`config.mk`:
```
export PLATFORM = ihp-sg13g2
export DESIGN_NAME = move_encoder
export DESIGN_NICKNAME = d
export VERILOG_FILES = /design/src/rtl/move_encoder.sv
export SDC_FILE = /design/constraint.sdc
export NUM_CORES = 1
export LEC_CHECK = 0
export BUFFER_PORTS_ARGS = -buffer_cell sg13g2_buf_2
export CORE_ASPECT_RATIO = 1.25
export CORE_UTILIZATION = 40
export CTS_CLUSTER_SIZE = 7
export DETAILED_ROUTE_END_ITERATION = 8
export GPL_ROUTABILITY_DRIVEN = 0
export PLACE_DENSITY = 0.6
export SYNTH_ARGS = -nofsm -noshare
export SYNTH_HDL_FRONTEND = slang
export SYNTH_SLANG_ARGS = --single-unit
```
`constraint.sdc`:
```
create_clock -name clk -period 1.62 [get_ports clk]
set_input_delay 0.324 -clock clk [delete_from_list [all_inputs] [get_ports clk]]
set_output_delay 0.324 -clock clk [all_outputs]
set_load 0.1 [all_outputs]
```
`src/rtl/move_encoder.sv`:
```
// rtl/move_encoder.sv - button-to-direction encoder driving move_register, one shift per game tick
// Optional MOVE_ENC_QUEUE_EN: 2-entry turn FIFO instead of a single overwrite slot.
module move_encoder #(
    parameter int         TICK_DIV = 1000000,
    parameter logic [2:0] INIT_DIR = 3'd1
) (
    input  logic       clk,
    input  logic       reset,
    input  logic       run,
    input  logic       btn_up,
    input  logic       btn_right,
    input  logic       btn_down,
    input  logic       btn_left,
    output logic [2:0] load,
    output logic       shift,
    output logic [1:0] q_level
);

    localparam int             CW      = (TICK_DIV > 2) ? $clog2(TICK_DIV) : 1;
    localparam logic [CW-1:0]  CNT_MAX = CW'(TICK_DIV - 1);
    localparam logic [1:0]     DIR_RST = INIT_DIR[1:0];

    logic [CW-1:0] cnt;
    logic [1:0]    dir;
    logic [3:0]    btn;
    logic [3:0]    btn_prev;
    logic [3:0]    press;
    logic          press_any;
    logic [1:0]    press_dir;
    logic [1:0]    ref_dir;
    logic [1:0]    pop_dir;
    logic          tick;
    logic          valid;
    logic          pop;

    assign btn   = {btn_left, btn_down, btn_right, btn_up};
    assign press = btn & ~btn_prev;
    assign tick  = run && (cnt == CNT_MAX);
    assign load  = {1'b0, dir};

    always_comb begin
        press_any = 1'b1;
        press_dir = 2'd0;
        if (press[0])      press_dir = 2'd0;
        else if (press[1]) press_dir = 2'd1;
        else if (press[2]) press_dir = 2'd2;
        else if (press[3]) press_dir = 2'd3;
        else               press_any = 1'b0;
    end

    // Reject repeats and 180-degree reversals of the most recent accepted heading.
    assign valid = run && press_any && (press_dir != ref_dir) && (press_dir != (ref_dir ^ 2'd2));

    always_ff @(posedge clk or negedge reset) begin
        if (!reset) begin
            cnt      <= '0;
            dir      <= DIR_RST;
            btn_prev <= 4'd0;
            shift    <= 1'b0;
        end else begin
            btn_prev <= btn;
            shift    <= tick;
            if (!run || tick) cnt <= '0;
            else              cnt <= cnt + 1'b1;
            if (pop)          dir <= pop_dir;
        end
    end

`ifdef MOVE_ENC_QUEUE_EN
    logic [1:0] q0;
    logic [1:0] q1;
    logic [1:0] q_cnt;
    logic       push;

    always_comb begin
        ref_dir = dir;
        if (q_cnt == 2'd1)      ref_dir = q0;
        else if (q_cnt == 2'd2) ref_dir = q1;
    end

    assign pop     = tick && (q_cnt != 2'd0);
    assign pop_dir = q0;
    assign push    = valid && (q_cnt != 2'd2);
    assign q_level = q_cnt;

    always_ff @(posedge clk or negedge reset) begin
        if (!reset) begin
            q0    <= 2'd0;
            q1    <= 2'd0;
            q_cnt <= 2'd0;
        end else if (!run) begin
            q_cnt <= 2'd0;
        end else if (pop && push) begin
            // Push is only possible when not full, so a simultaneous pop leaves one entry.
            q0 <= press_dir;
        end else if (pop) begin
            q0    <= q1;
            q_cnt <= q_cnt - 2'd1;
        end else if (push) begin
            if (q_cnt == 2'd0) q0 <= press_dir;
            else               q1 <= press_dir;
            q_cnt <= q_cnt + 2'd1;
        end
    end
`else
    logic       pend_v;
    logic [1:0] pend_dir;

    assign ref_dir = dir;
    assign pop     = tick && pend_v;
    assign pop_dir = pend_dir;
    assign q_level = {1'b0, pend_v};

    always_ff @(posedge clk or negedge reset) begin
        if (!reset) begin
            pend_v   <= 1'b0;
            pend_dir <= 2'd0;
        end else if (!run) begin
            pend_v <= 1'b0;
        end else if (valid) begin
            pend_v   <= 1'b1;
            pend_dir <= press_dir;
        end else if (pop) begin
            pend_v <= 1'b0;
        end
    end
`endif

endmodule

```
# Word-level counts from Yosys, hierarchy flattened
# Index checks and enable logic that the tools add are counted.
[classes]
n_addsub = 1
bitwise_logic = 3
mux = 12
n_eq_ne = 4
reduce_logical = 8
[ops]
columns = ["cell", "count"]
rows = [
  ["$add A20 B1 Y20 const B", 1],
  ["$eq A20 B20 Y1 const B", 1],
  ["$mux W20", 1],
  ["$mux W2", 4],
  ["$mux W1", 7],
  ["$logic_and A1 B1 Y1", 5],
  ["$and A4 B4 Y4", 1],
  ["$ne A2 B2 Y1", 2],
  ["$not A4 Y4", 1],
  ["$ne A3 B1 Y1 const B", 1],
  ["$reduce_and A2 Y1", 1],
  ["$logic_not A1 Y1", 1],
  ["$logic_or A1 B1 Y1", 1],
  ["$not A1 Y1", 1],
]
[word_totals]
wordCells = 34
input_bits = 7
register_bits = 30

# Longest topological paths before layout
# Gate-level depths: netlist (run 1).
[logic_depth]
ltp_word = 11
ltp_mapped = 7
mapped_depth_nobuf = 5

# Worst setup path after synthesis (run 1)
# OpenSTA, ideal clock, no wires.
[synth_path]
path_kind = "register to register"
from = "register cnt[0]"
to = "register cnt[10]"
slack_ns = 0.414
setup_time_ns = 0.118
path_stages_with_launch = 8
t_required_ns = 1.502
arrival_time_ns = 1.088
path_buffers = 2
synth_period_minus_slack_ns = 1.206
path_cell_list = "dfrbpq_1 > nand4_1 > or2_1 > nor4_2 > nand2b_1 > buf_8 > buf_16 > nor2_1"
[synth_via]
elab_chain_len = 4
[synth_lines]
columns = ["item", "line", "source"]
rows = [
  ["start, declared", "23", "logic [CW-1:0] cnt;"],
  ["start signal, assigned", "64", "else cnt <= cnt + 1'b1;"],
  ["$eq A20 B20 Y1", "38", "assign tick = run && (cnt == CNT_MAX);"],
  ["$logic_and A1 B1 Y1", "38", ""],
  ["net tick", "32", "logic tick;"],
  ["$logic_or A1 B1 Y1", "63", "if (!run || tick) cnt <= '0;"],
  ["$mux W20", "63", ""],
]
# The timed path passes the listed nets, and every way through them passes these cells.
# A chain may end at the register's enable or synchronous reset.

# Worst setup path after layout (run 1)
[layout_path]
from = "register cnt[0]"
to = "register cnt[18]"
[layout_via]
elab_chain_len = 4
[layout_lines]
columns = ["item", "line"]
rows = [
  ["parallel branches: the longest is 3 deep, another holds $add A20 B1 Y20", "--"],
  ["$mux W20 *", "63"],
]
# Mark *: on every way between the ends.

==> results of run 1 <==
-- state kept, by name, indices dropped and copies added, names as in the netlist --
name and flops:
pend_dir 2, btn_prev 4, pend_v 1, cnt 20, dir 2, shift 1
-- synthesized netlist by cell type (all sizes together) --
library cell,instances,share of area (%)
a21oi,4,1.4
and2,1,0.35
buf,5,3.5
dfrbpq,30,57
inv,7,1.5
mux2,2,1.4
nand2,11,3.1
nand2b,4,1.4
nand3,8,2.8
nand3b,1,0.49
nand4,7,2.9
nor2,25,7.3
nor2b,4,1.4
nor3,1,0.35
nor4,3,2.1
o21ai,5,1.7
or2,1,0.35
or3,1,0.49
tielo,1,0.28
xnor2,7,3.9
xor2,12,6.7
-- routing by layer --
metal	vias to the layer above	global-route usage, %
Metal1	529	-
Metal2	469	12.4
Metal3	14	6.29
Metal4	0	0
Metal5	-	0
-- cell families after synthesis --
kind of cell | share of synthesized area (%)
other cells | 0.280
mux | 1.40
simple gates | 23.0
buf+inv | 4.96
xor+xnor | 10.6
flops | 56.6
compound gates | 3.14
-- critical path, stage by stage (launching register included) --
cell,delay [ps]
sg13g2_dfrbpq_1,230
sg13g2_nand4_1,160
sg13g2_buf_1,150
sg13g2_nor4_2,320
sg13g2_nand4_1,210
sg13g2_xor2_1,130
sg13g2_nor2_1,70
-- final timing paths --
kind	to	cells after the start	start
min in group asynchronous	cnt[17]$_DFF_PN0_	1	reset
min reg2reg	pend_dir[1]$_DFFE_PN0P_	2	pend_dir[1]$_DFFE_PN0P_
min	btn_prev[1]$_DFF_PN0_	1	btn_right
max in group asynchronous	cnt[10]$_DFF_PN0_	3	reset
max	cnt[18]$_DFF_PN0_	6	cnt[0]$_DFF_PN0_
max reg2reg	cnt[18]$_DFF_PN0_	6	cnt[0]$_DFF_PN0_
-- metrics by stage --
step	area, um2	utilization (%)	std cells	power (uW)
after floorplan	2600	-	141	1080
after global placement	2650	42.7	153	1090
after detailed placement	2650	42.7	153	1100
after CTS	2800	45.0	164	1480
after global routing	2800	45.0	164	1520
final	2800	45.0	164	1470
-- layout make-up --
type / instances / area (um2)
Clock buffer: 9 / 131
Multi-Input combinational cell: 97 / 991
Timing Repair Buffer: 17 / 142
Clock inverter: 2 / 10.9
Inverter: 7 / 38.1
Fill cell: 379 / 3420
Tie cell: 2 / 14.5
Sequential cell: 30 / 1470
-- power by group through the flow --
stage / clock [uW] / sequential (uW) / combinational [uW]
after floorplan: 0 / 1030 / 46.4
after global placement: 0 / 1030 / 60.9
after detailed placement: 0 / 1030 / 62.5
after CTS: 394 / 1020 / 62.9
after global routing: 429 / 1020 / 68.5
final: 381 / 1020 / 62.2
==> results.tsv, run 1 <==
metric	value	unit
power_density	525	nW/um2
outcome	finished clean	
post_cts_resized	0	
core_area	6220	um2
clock_power_share	26.0	%
final_layout_size_suffix_gt1_share	14.0	%
design.portCount	13	
clock_sink_count	30	
most_frequent_cells_in_the_layout	sg13g2_dfrbpq_1 (30), sg13g2_nor2_1 (23), sg13g2_xor2_1 (12)	
cts.hold.buffers_added	0	
syn-cell-area	2600	um2
slew_viol_final	0	
path_max_fanout	6	
internal-power	1240	uW
dieWidth	107	um
port-buffer-count	10	
yosys_warnings	1	
timing.setup.tns	0	ps
setup.worst_path.end_class	flop	
clock-root-buffer	sg13g2_buf_4	
max_used_layer	Metal4	
slew-limit-headroom	86.9	%
p_leak	0.223	uW
path_class	reg2reg	
tritoncts	built	
routed_wirelength	3870	um
hpwl	2930	um
flow.area_growth_from_synthesis	7.69	%
setup_ws	236	ps
post-route-min-period	1380	ps
post_cts.repair.setup_buffers	0	
synth_cell_type_count	25	
placement.setup.worst_slack	264	ps
antenna_found_initial	0	
wl_metal4	91	um
fin_nets	171	
rows	23	
grt_setup_unrepaired	no	
ys_ff_latch	30	
htree_levels	3	
routed_via_density	6.17	
first_pass_grt_wire_length	6370	um
cp.arrival	1480	ps
dieArea	13400	um2
pre_repair_dr_iteration_count	4	
power.ir.vdd_worst	1.91	mV
setup.worst_path.start_class	flop	
drc_errors	0	
overall_track_demand_over_capacity_in_global_routing	4.53	%
via_count	1012	
netlist_instances	140	
r2r_slack	240	ps
synth_area_per_cell	18.5	um2
worst-endpoint-required	1710	ps
drv_cap	0	
global_route.overflow_total	0	
wire_per_inst	23.6	um
grt_pass1_vias	1056	
detail-route-antenna-nets	0	
path_clk_slew	40	ps
period_share	85.4	%
tritoncts.num_buffers	9	
final_common_cell	sg13g2_dfrbpq_1	
setup-violations-final	0	
power.switching_fraction	15.5	%
cts_max_path_buffers	2	
tapCellCount	0	
synth_seq_area_share	56.6	%
hold_path_class	in2reg	
metal2Wirelength	2170	um
power.share.sequential	69.8	%
grt_start_max_net_pins	9	
fanout_violations	0	
final.hold.worst_slack	200	ps
maxClockFrequency	723	MHz
drt_iter0_drc	105	
route.metal3.wl	1610	um
clk_latency	220	ps
max_slew.worst_pin.slew	328	ps
die_height	125	um
clock-skew-final	3.26	ps
n_antenna_cell	0	
finalHoldViolations	0	
p_switching	228	uW
initial_standard_cell_utilization_of_the_core	41.8	%
combinationalPowerShare	4.2	%
Note: power is estimated with default switching activity, not from simulation.
==> run 2, diff against run 1 <==
--- a/config.mk
+++ b/config.mk
@@ -5,6 +5,7 @@
 export SDC_FILE = /design/constraint.sdc
 export NUM_CORES = 1
 export LEC_CHECK = 0
+export ABC_AREA = 1
 export BUFFER_PORTS_ARGS = -buffer_cell sg13g2_buf_2
 export CORE_ASPECT_RATIO = 1.25
 export CORE_UTILIZATION = 40
==> run 2 against run 1 <==
Worst hold slack improved by 9.4 ps. Global-route usage hardly changed. Combinational power increased by 20%. Non-clock buffer count is 15 higher. Total power grew 0.91%. Synthesized cell count is 4.3% higher. Critical path depth up 5. Critical endpoint is now cnt[19]$_DFF_PN0_. Largest power group unchanged.
==> results.tsv, run 2 <==
metric	value	unit	change
outcome	finished clean		unchanged
dominant_cells_by_area_after_synthesis	sg13g2_dfrbpq_1 (61%), sg13g2_nor2_1 (7.5%), sg13g2_nor3_1 (6.7%)		was sg13g2_dfrbpq_1 (57%), sg13g2_xor2_1 (6.7%), sg13g2_nor2_1 (6.4%)
setup.worst_path.start_class	flop		unchanged
path_class	reg2reg		unchanged
die_height	122	um	was 125 um
via_count	1012		unchanged
period_share	97.6	%	was 85.4%
worst-endpoint-required	1720	ps	was 1710 ps
grt_setup_unrepaired	yes		was no
cp.arrival	1680	ps	was 1480 ps
clock-skew-final	3.06	ps	was 3.26 ps
drc_errors	0		unchanged
detail-route-antenna-nets	0		unchanged
antenna_found_initial	0		unchanged
routed_via_density	5.44		was 6.17
n_antenna_cell	0		unchanged
timing.setup.tns	0	ps	unchanged
first_pass_grt_wire_length	6020	um	was 6370 um
clk_latency	220	ps	about the same
hold_path_class	in2reg		unchanged
design.portCount	13		unchanged
setup_ws	39.2	ps	was 236 ps
fin_nets	193		was 171
fanout_violations	0		unchanged
synth_area_per_cell	16.6	um2	was 18.5 um2
metal2Wirelength	2060	um	was 2170 um
ys_dominant_reg_cell	sg13g2_dfrbpq_1		unchanged
worst_hold_path.num_cells	1		unchanged
dieArea	12800	um2	was 13400 um2
rows	22		was 23
synth_largest_area_cell	sg13g2_dfrbpq_1		unchanged
slew-limit-headroom	91.2	%	was 86.9%
port-buffer-count	10		unchanged
grt_pass1_vias	1061		was 1056
yosys_warnings	1		unchanged
pre_repair_dr_iteration_count	4		unchanged
cts_max_path_buffers	2		unchanged
dieWidth	105	um	was 107 um
clock_sink_count	30		unchanged
largest_register_ff_count	20		unchanged
final_layout_size_suffix_gt1_share	20.4	%	was 14.0%
max_flop_register	cnt		unchanged
initial_standard_cell_utilization_of_the_core	42.2	%	was 41.8%
tritoncts.num_buffers	9		unchanged
wire_per_inst	19.3	um	was 23.6 um
max_slew.worst_pin.slew	220	ps	was 328 ps
synth_cell_type_count	21		was 25
netlist_top_cells_count	sg13g2_dfrbpq_1 (30), sg13g2_inv_1 (26), sg13g2_nor2_1 (25)		was sg13g2_dfrbpq_1 (30), sg13g2_nor2_1 (23), sg13g2_xor2_1 (12)
p_leak	0.193	uW	was 0.223 uW
placement.setup.worst_slack	74.1	ps	was 264 ps
tapCellCount	0		unchanged
flow.area_growth_from_synthesis	17.3	%	was 7.69%
wl_metal4	73	um	was 91 um
reg2regPathDepth	11		was 6
slew_viol_final	0		unchanged
routed_wirelength	3580	um	was 3870 um
syn-cell-area	2430	um2	was 2600 um2
route.metal3.wl	1450	um	was 1610 um
post-synth-top-count-cell	sg13g2_dfrbpq_1		unchanged
synth_seq_area_share	60.6	%	was 56.6%
global_route.overflow_total	0		unchanged
power.ir.vdd_worst	3.95	mV	was 1.91 mV
netlist_instances	146		was 140
path_clk_slew	40	ps	about the same
power_density	520	nW/um2	was 525 nW/um2
grt_start_max_net_pins	9		unchanged
utilization	49.5	%	was 45.0%
core_area	5750	um2	was 6220 um2
most_frequent_cells_in_the_layout	sg13g2_inv_1 (27), sg13g2_dfrbpq_1 (27), sg13g2_nor2_1 (23)		was sg13g2_dfrbpq_1 (30), sg13g2_nor2_1 (23), sg13g2_xor2_1 (12)
htree_levels	3		unchanged
overall_track_demand_over_capacity_in_global_routing	4.51	%	was 4.53%
post-route-min-period	1580	ps	was 1380 ps
setup.worst_path.end_class	flop		unchanged
ys_ff_latch	30		unchanged
max_used_layer	Metal4		unchanged
finalHoldViolations	0		unchanged
synth_top_cell_area_share	60.6	%	was 56.6%
hpwl	2610	um	was 2930 um
drt_iter0_drc	52		was 105
maxClockFrequency	633	MHz	was 723 MHz
path_max_fanout	4		was 6
largest_registers	cnt: 20 flops, btn_prev: 4 flops		unchanged
drv_cap	0		unchanged
tritoncts	built		unchanged
setup-violations-final	0		unchanged
clock-root-buffer	sg13g2_buf_4		unchanged
==> run 2: layout make-up <==
type / instances / area, um2
timing repair buffer: 32 / 270
sequential: 30 / 1480
clock inverter: 2 / 10.9
multi-input combinational: 85 / 800
tie: 2 / 14.5
fill: 341 / 2900
inverter: 26 / 143
clock buffer: 9 / 131
==> run 2: worst paths after layout <==
check | startpoint | to | slack [ps]
worst max-delay path | cnt[1]$_DFF_PN0_ | cnt[19]$_DFF_PN0_ | 40
worst min-delay path | btn_down | btn_prev[2]$_DFF_PN0_ | 210
worst max register to register | cnt[1]$_DFF_PN0_ | cnt[19]$_DFF_PN0_ | 40
worst min register to register | pend_dir[0]$_DFFE_PN0P_ | dir[0]$_DFFE_PN1P_ | 290
max in group asynchronous | reset | dir[1]$_DFFE_PN0P_ | 990
min in group asynchronous | reset | btn_prev[2]$_DFF_PN0_ | 330
==> run 2: through the flow <==
stage	cell area [um2]	hold slack (ps)	power (uW)	instances
after floorplan	2430	258	1080	147
after CTS	2750	197	1490	177
after detailed placement	2610	275	1110	166
after global routing	2840	184	1530	186
final	2840	209	1480	186
after global placement	2610	269	1110	166
==> run 2: timing repair <==
action	4_1_cts	5_1_grt
setup endpoints to repair	0	5
gates resized for setup	0	9
setup buffers	0	9
hold buffers	0	0
==> run 2: metal layers <==
| layer | global-route usage [%] | up-vias |
|---|---|---|
| Metal3 | 7.08 | 17 |
| Metal1 | - | 570 |
| Metal2 | 11.6 | 425 |
| Metal5 | 0 | - |
| Metal4 | 0 | 0 |
==> run 2: cell families (layout without fill, tap and decap cells) <==
group	Yosys count	after routing	synth area share, %
AOI/OAI and AO/OA	9	9	3.59
xor gates and xnor gates	1	1	0.598
buffers and inverters	30	69	7.03
DFF	30	30	60.6
muxes	1	1	0.748
other	1	2	0.299
and+or+nand+nor	74	74	27.2
==> run 2: power by group <==
part | internal [uW] | total [uW] | switching, uW
Combinational | 22.7 | 74.9 | 52.2
Sequential | 1020 | 1030 | 6.17
Clock | 206 | 375 | 168
==> run 2: critical path: stages, from the launching register on <==
cell and delay (ps):
sg13g2_dfrbpq_2 190, sg13g2_nand2_2 70, sg13g2_nor3_2 130, sg13g2_nand4_1 180
sg13g2_nor3_2 110, sg13g2_nand4_1 160, sg13g2_nor3_2 110, sg13g2_nand3_1 140
sg13g2_nor3_2 170, sg13g2_nand2_2 90, sg13g2_nand2b_2 40, sg13g2_nor2b_2 90
==> run 3, diff against run 2 <==
--- a/config.mk
+++ b/config.mk
@@ -5,9 +5,9 @@
 export SDC_FILE = /design/constraint.sdc
 export NUM_CORES = 1
 export LEC_CHECK = 0
-export ABC_AREA = 1
+export ABC_AREA = 0
 export BUFFER_PORTS_ARGS = -buffer_cell sg13g2_buf_2
-export CORE_ASPECT_RATIO = 1.25
+export CORE_ASPECT_RATIO = 1.5
 export CORE_UTILIZATION = 40
 export CTS_CLUSTER_SIZE = 7
 export DETAILED_ROUTE_END_ITERATION = 8
==> run 3 against run 2 <==
Final area is 1.6% lower. Non-clock buffer count fell by 15. Clock skew about the same. Maximum frequency is 11% higher. Count of clock-buffer cells in the layout unchanged. First-iteration DRC count is 23% higher. Flip-flop and latch count unchanged. Combinational power down 16%. Worst setup slack gained 160 ps. Critical endpoint is now pend_v$_DFFE_PN0P_. Highest routed layer unchanged.
==> results.tsv, run 3 (same netlist as run 1, synthesis figures left out) <==
metric	value	unit	change
tapCellCount	0		unchanged
critical_path.slowest_cell	sg13g2_nand4_1		was sg13g2_dfrbpq_2
grt_pass1_vias	1007		was 1061
path_clk_slew	40	ps	about the same
cpLargestDelayFamily	simple AND/OR/NAND/NOR gates		unchanged
r2r_slack	190	ps	was 40 ps
pre_repair_dr_iteration_count	4		unchanged
critical_path.reg2reg.startpoint	cnt[0]$_DFF_PN0_		was cnt[1]$_DFF_PN0_
slew-limit-headroom	86.6	%	was 91.2%
p_leak	0.217	uW	was 0.193 uW
drt_iter0_drc	64		was 52
timing.setup.tns	0	ps	unchanged
hpwl	2900	um	was 2610 um
core_area	6170	um2	was 5750 um2
design.portCount	13		unchanged
clock-root-buffer	sg13g2_buf_4		unchanged
cts.hold.buffers_added	0		unchanged
cts_max_path_buffers	2		unchanged
post_cts.repair.setup_buffers	0		unchanged
fanout_violations	0		unchanged
power.total	1460	uW	was 1480 uW
clock_sink_count	30		unchanged
via_count	970		was 1012
dieWidth	101	um	was 105 um
most_frequent_cells_in_the_layout	sg13g2_dfrbpq_1 (30), sg13g2_nor2_1 (23), sg13g2_xor2_1 (12), sg13g2_buf_2 (12), sg13g2_nand2_1 (11)		was sg13g2_inv_1 (27), sg13g2_dfrbpq_1 (27), sg13g2_nor2_1 (23)
largest_registers	cnt: 20 flops, btn_prev: 4 flops		unchanged
post_cts_resized	0		unchanged
dp_cells	153		was 166
power_density	522	nW/um2	was 520 nW/um2
setup.worst_path.start_class	flop		unchanged
outcome	finished clean		unchanged
dieArea	13500	um2	was 12800 um2
setup-violations-final	0		unchanged
worstPathCellList	nand4_1 > or2_1 > nor4_2 > nand2b_1 > buf_2 > o21ai_1		was nand2_2 > nor3_2 > nand4_1 > nor3_2 > nand4_1 > nor3_2 > nand3_1 > nor3_2 > nand2_2 > nand2b_2 > nor2b_2
post_layout_nonfiller_instances	164		was 186
slew_viol_final	0		unchanged
finalHoldViolations	0		unchanged
path_max_fanout	7		was 4
timing.critical_path.from	cnt[0]$_DFF_PN0_		was cnt[1]$_DFF_PN0_
grt_setup_unrepaired	no		was yes
tritoncts.num_buffers	9		unchanged
drc_errors	0		unchanged
critPathMaxStageDelay	300	ps	was 190 ps
antenna_found_initial	0		unchanged
maxClockFrequency	702	MHz	was 633 MHz
rows	25		was 22
worst-endpoint-required	1720	ps	about the same
power.ir.vdd_worst	2.20	mV	was 3.95 mV
n_antenna_cell	0		unchanged
tritoncts	built		unchanged
setup_ws	195	ps	was 39.2 ps
period_share	88.0	%	was 97.6%
postLayoutCellArea	2800	um2	was 2840 um2
flow.area_growth_from_synthesis	7.83	%	was 17.3%
global_route.overflow_total	0		unchanged
grt_start_max_net_pins	9		unchanged
overall_track_demand_over_capacity_in_global_routing	4.40	%	was 4.51%
detail-route-antenna-nets	0		unchanged
cp_num_buf_inv	1		was 0
largest_register_ff_count	20		unchanged
port-buffer-count	10		unchanged
routed_wirelength	3710	um	was 3580 um
final_layout_size_suffix_gt1_share	15.2	%	was 20.4%
max_slew.worst_pin.slew	337	ps	was 220 ps
htree_levels	3		unchanged
placed_cell_area	2660	um2	was 2610 um2
fin_nets	171		was 193
drv_cap	0		unchanged
wire_per_inst	22.6	um	was 19.3 um
clock-skew-final	3.33	ps	was 3.06 ps
final_common_cell	sg13g2_dfrbpq_1		
timing.hold.worst.start	btn_left		was btn_down
max_flop_register	cnt		unchanged
path_class	reg2reg		unchanged
setup.worst_path.end_class	flop		unchanged
first_pass_grt_wire_length	6130	um	was 6020 um
cp.arrival	1530	ps	was 1680 ps
hold_path_class	in2reg		unchanged
die_height	134	um	was 122 um
n_fill_cell	384		was 341
clk_latency	220	ps	about the same
initial_standard_cell_utilization_of_the_core	42.1	%	was 42.2%
placement.setup.worst_slack	225	ps	was 74.1 ps
post-route-min-period	1430	ps	was 1580 ps
routed_via_density	5.91		was 5.44
run 3: cell count changes in the layout (fill, tap and decap cells not counted), sizes merged, moves of 2 or more:
cell / previous run / this run
a21oi: 2 / 4
inv: 28 / 9
nand4: 3 / 7
nand3: 5 / 8
nand2b: 2 / 4
nor3: 22 / 1
buf: 41 / 26
xor2: 0 / 12
xnor2: 1 / 7
a22oi: 3 / 0
run 3: area by class of cell:
cell class / count / area, um2 / area share, %
inverters: 7 / 38.1 / 1.36
multi-input cells: 97 / 991 / 35.4
flip-flops and latches: 30 / 1470 / 52.5
clock buffers: 9 / 131 / 4.67
tie cells: 2 / 14.5 / 0.518
repair buffers: 17 / 145 / 5.18
clock inverters: 2 / 10.9 / 0.389
run 3: power breakdown:
part / total (uW) / switching [uW] / internal, uW
clock network: 376 / 170 / 206
logic: 62.8 / 45.5 / 17.3
registers: 1020 / 6.82 / 1020
total: 1460 / 222 / 1240
run 3: metal layers:
layer	track usage (%)	routed length (um)	share of wire, %	up-vias
Metal5	0	0	0	-
Metal3	5.60	1350	36	16
Metal1	-	-	-	532
Metal4	0	90	2.4	0
Metal2	12.7	2270	61	422
run 3: through the flow:
| step | utilization [%] | hold WS [ps] |
|---|---|---|
| 2_1_floorplan | - | 261 |
| 3_3_place_gp | 43.1 | 276 |
| 3_5_place_dp | 43.1 | 284 |
| 4_1_cts | 45.4 | 192 |
| 5_1_grt | 45.4 | 179 |
| 6_report | 45.4 | 199 |
run 3: path summary, 6_finish.rpt:
| kind | cells after the start | end |
|---|---|---|
| setup / recovery | 6 | pend_v$_DFFE_PN0P_ |
| hold / removal | 1 | btn_prev[3]$_DFF_PN0_ |
| setup reg to reg | 6 | pend_v$_DFFE_PN0P_ |
| hold reg to reg | 2 | pend_dir[1]$_DFFE_PN0P_ |
| max in group asynchronous | 3 | cnt[11]$_DFF_PN0_ |
| min in group asynchronous | 1 | shift$_DFF_PN0_ |
run 3: worst register-to-register path, stage delays in order (launching register included):
cell and delay [ps]:
sg13g2_dfrbpq_1 230, sg13g2_nand4_1 300, sg13g2_or2_1 200, sg13g2_nor4_2 180, sg13g2_nand2b_1 190, sg13g2_buf_2 160, sg13g2_o21ai_1 70
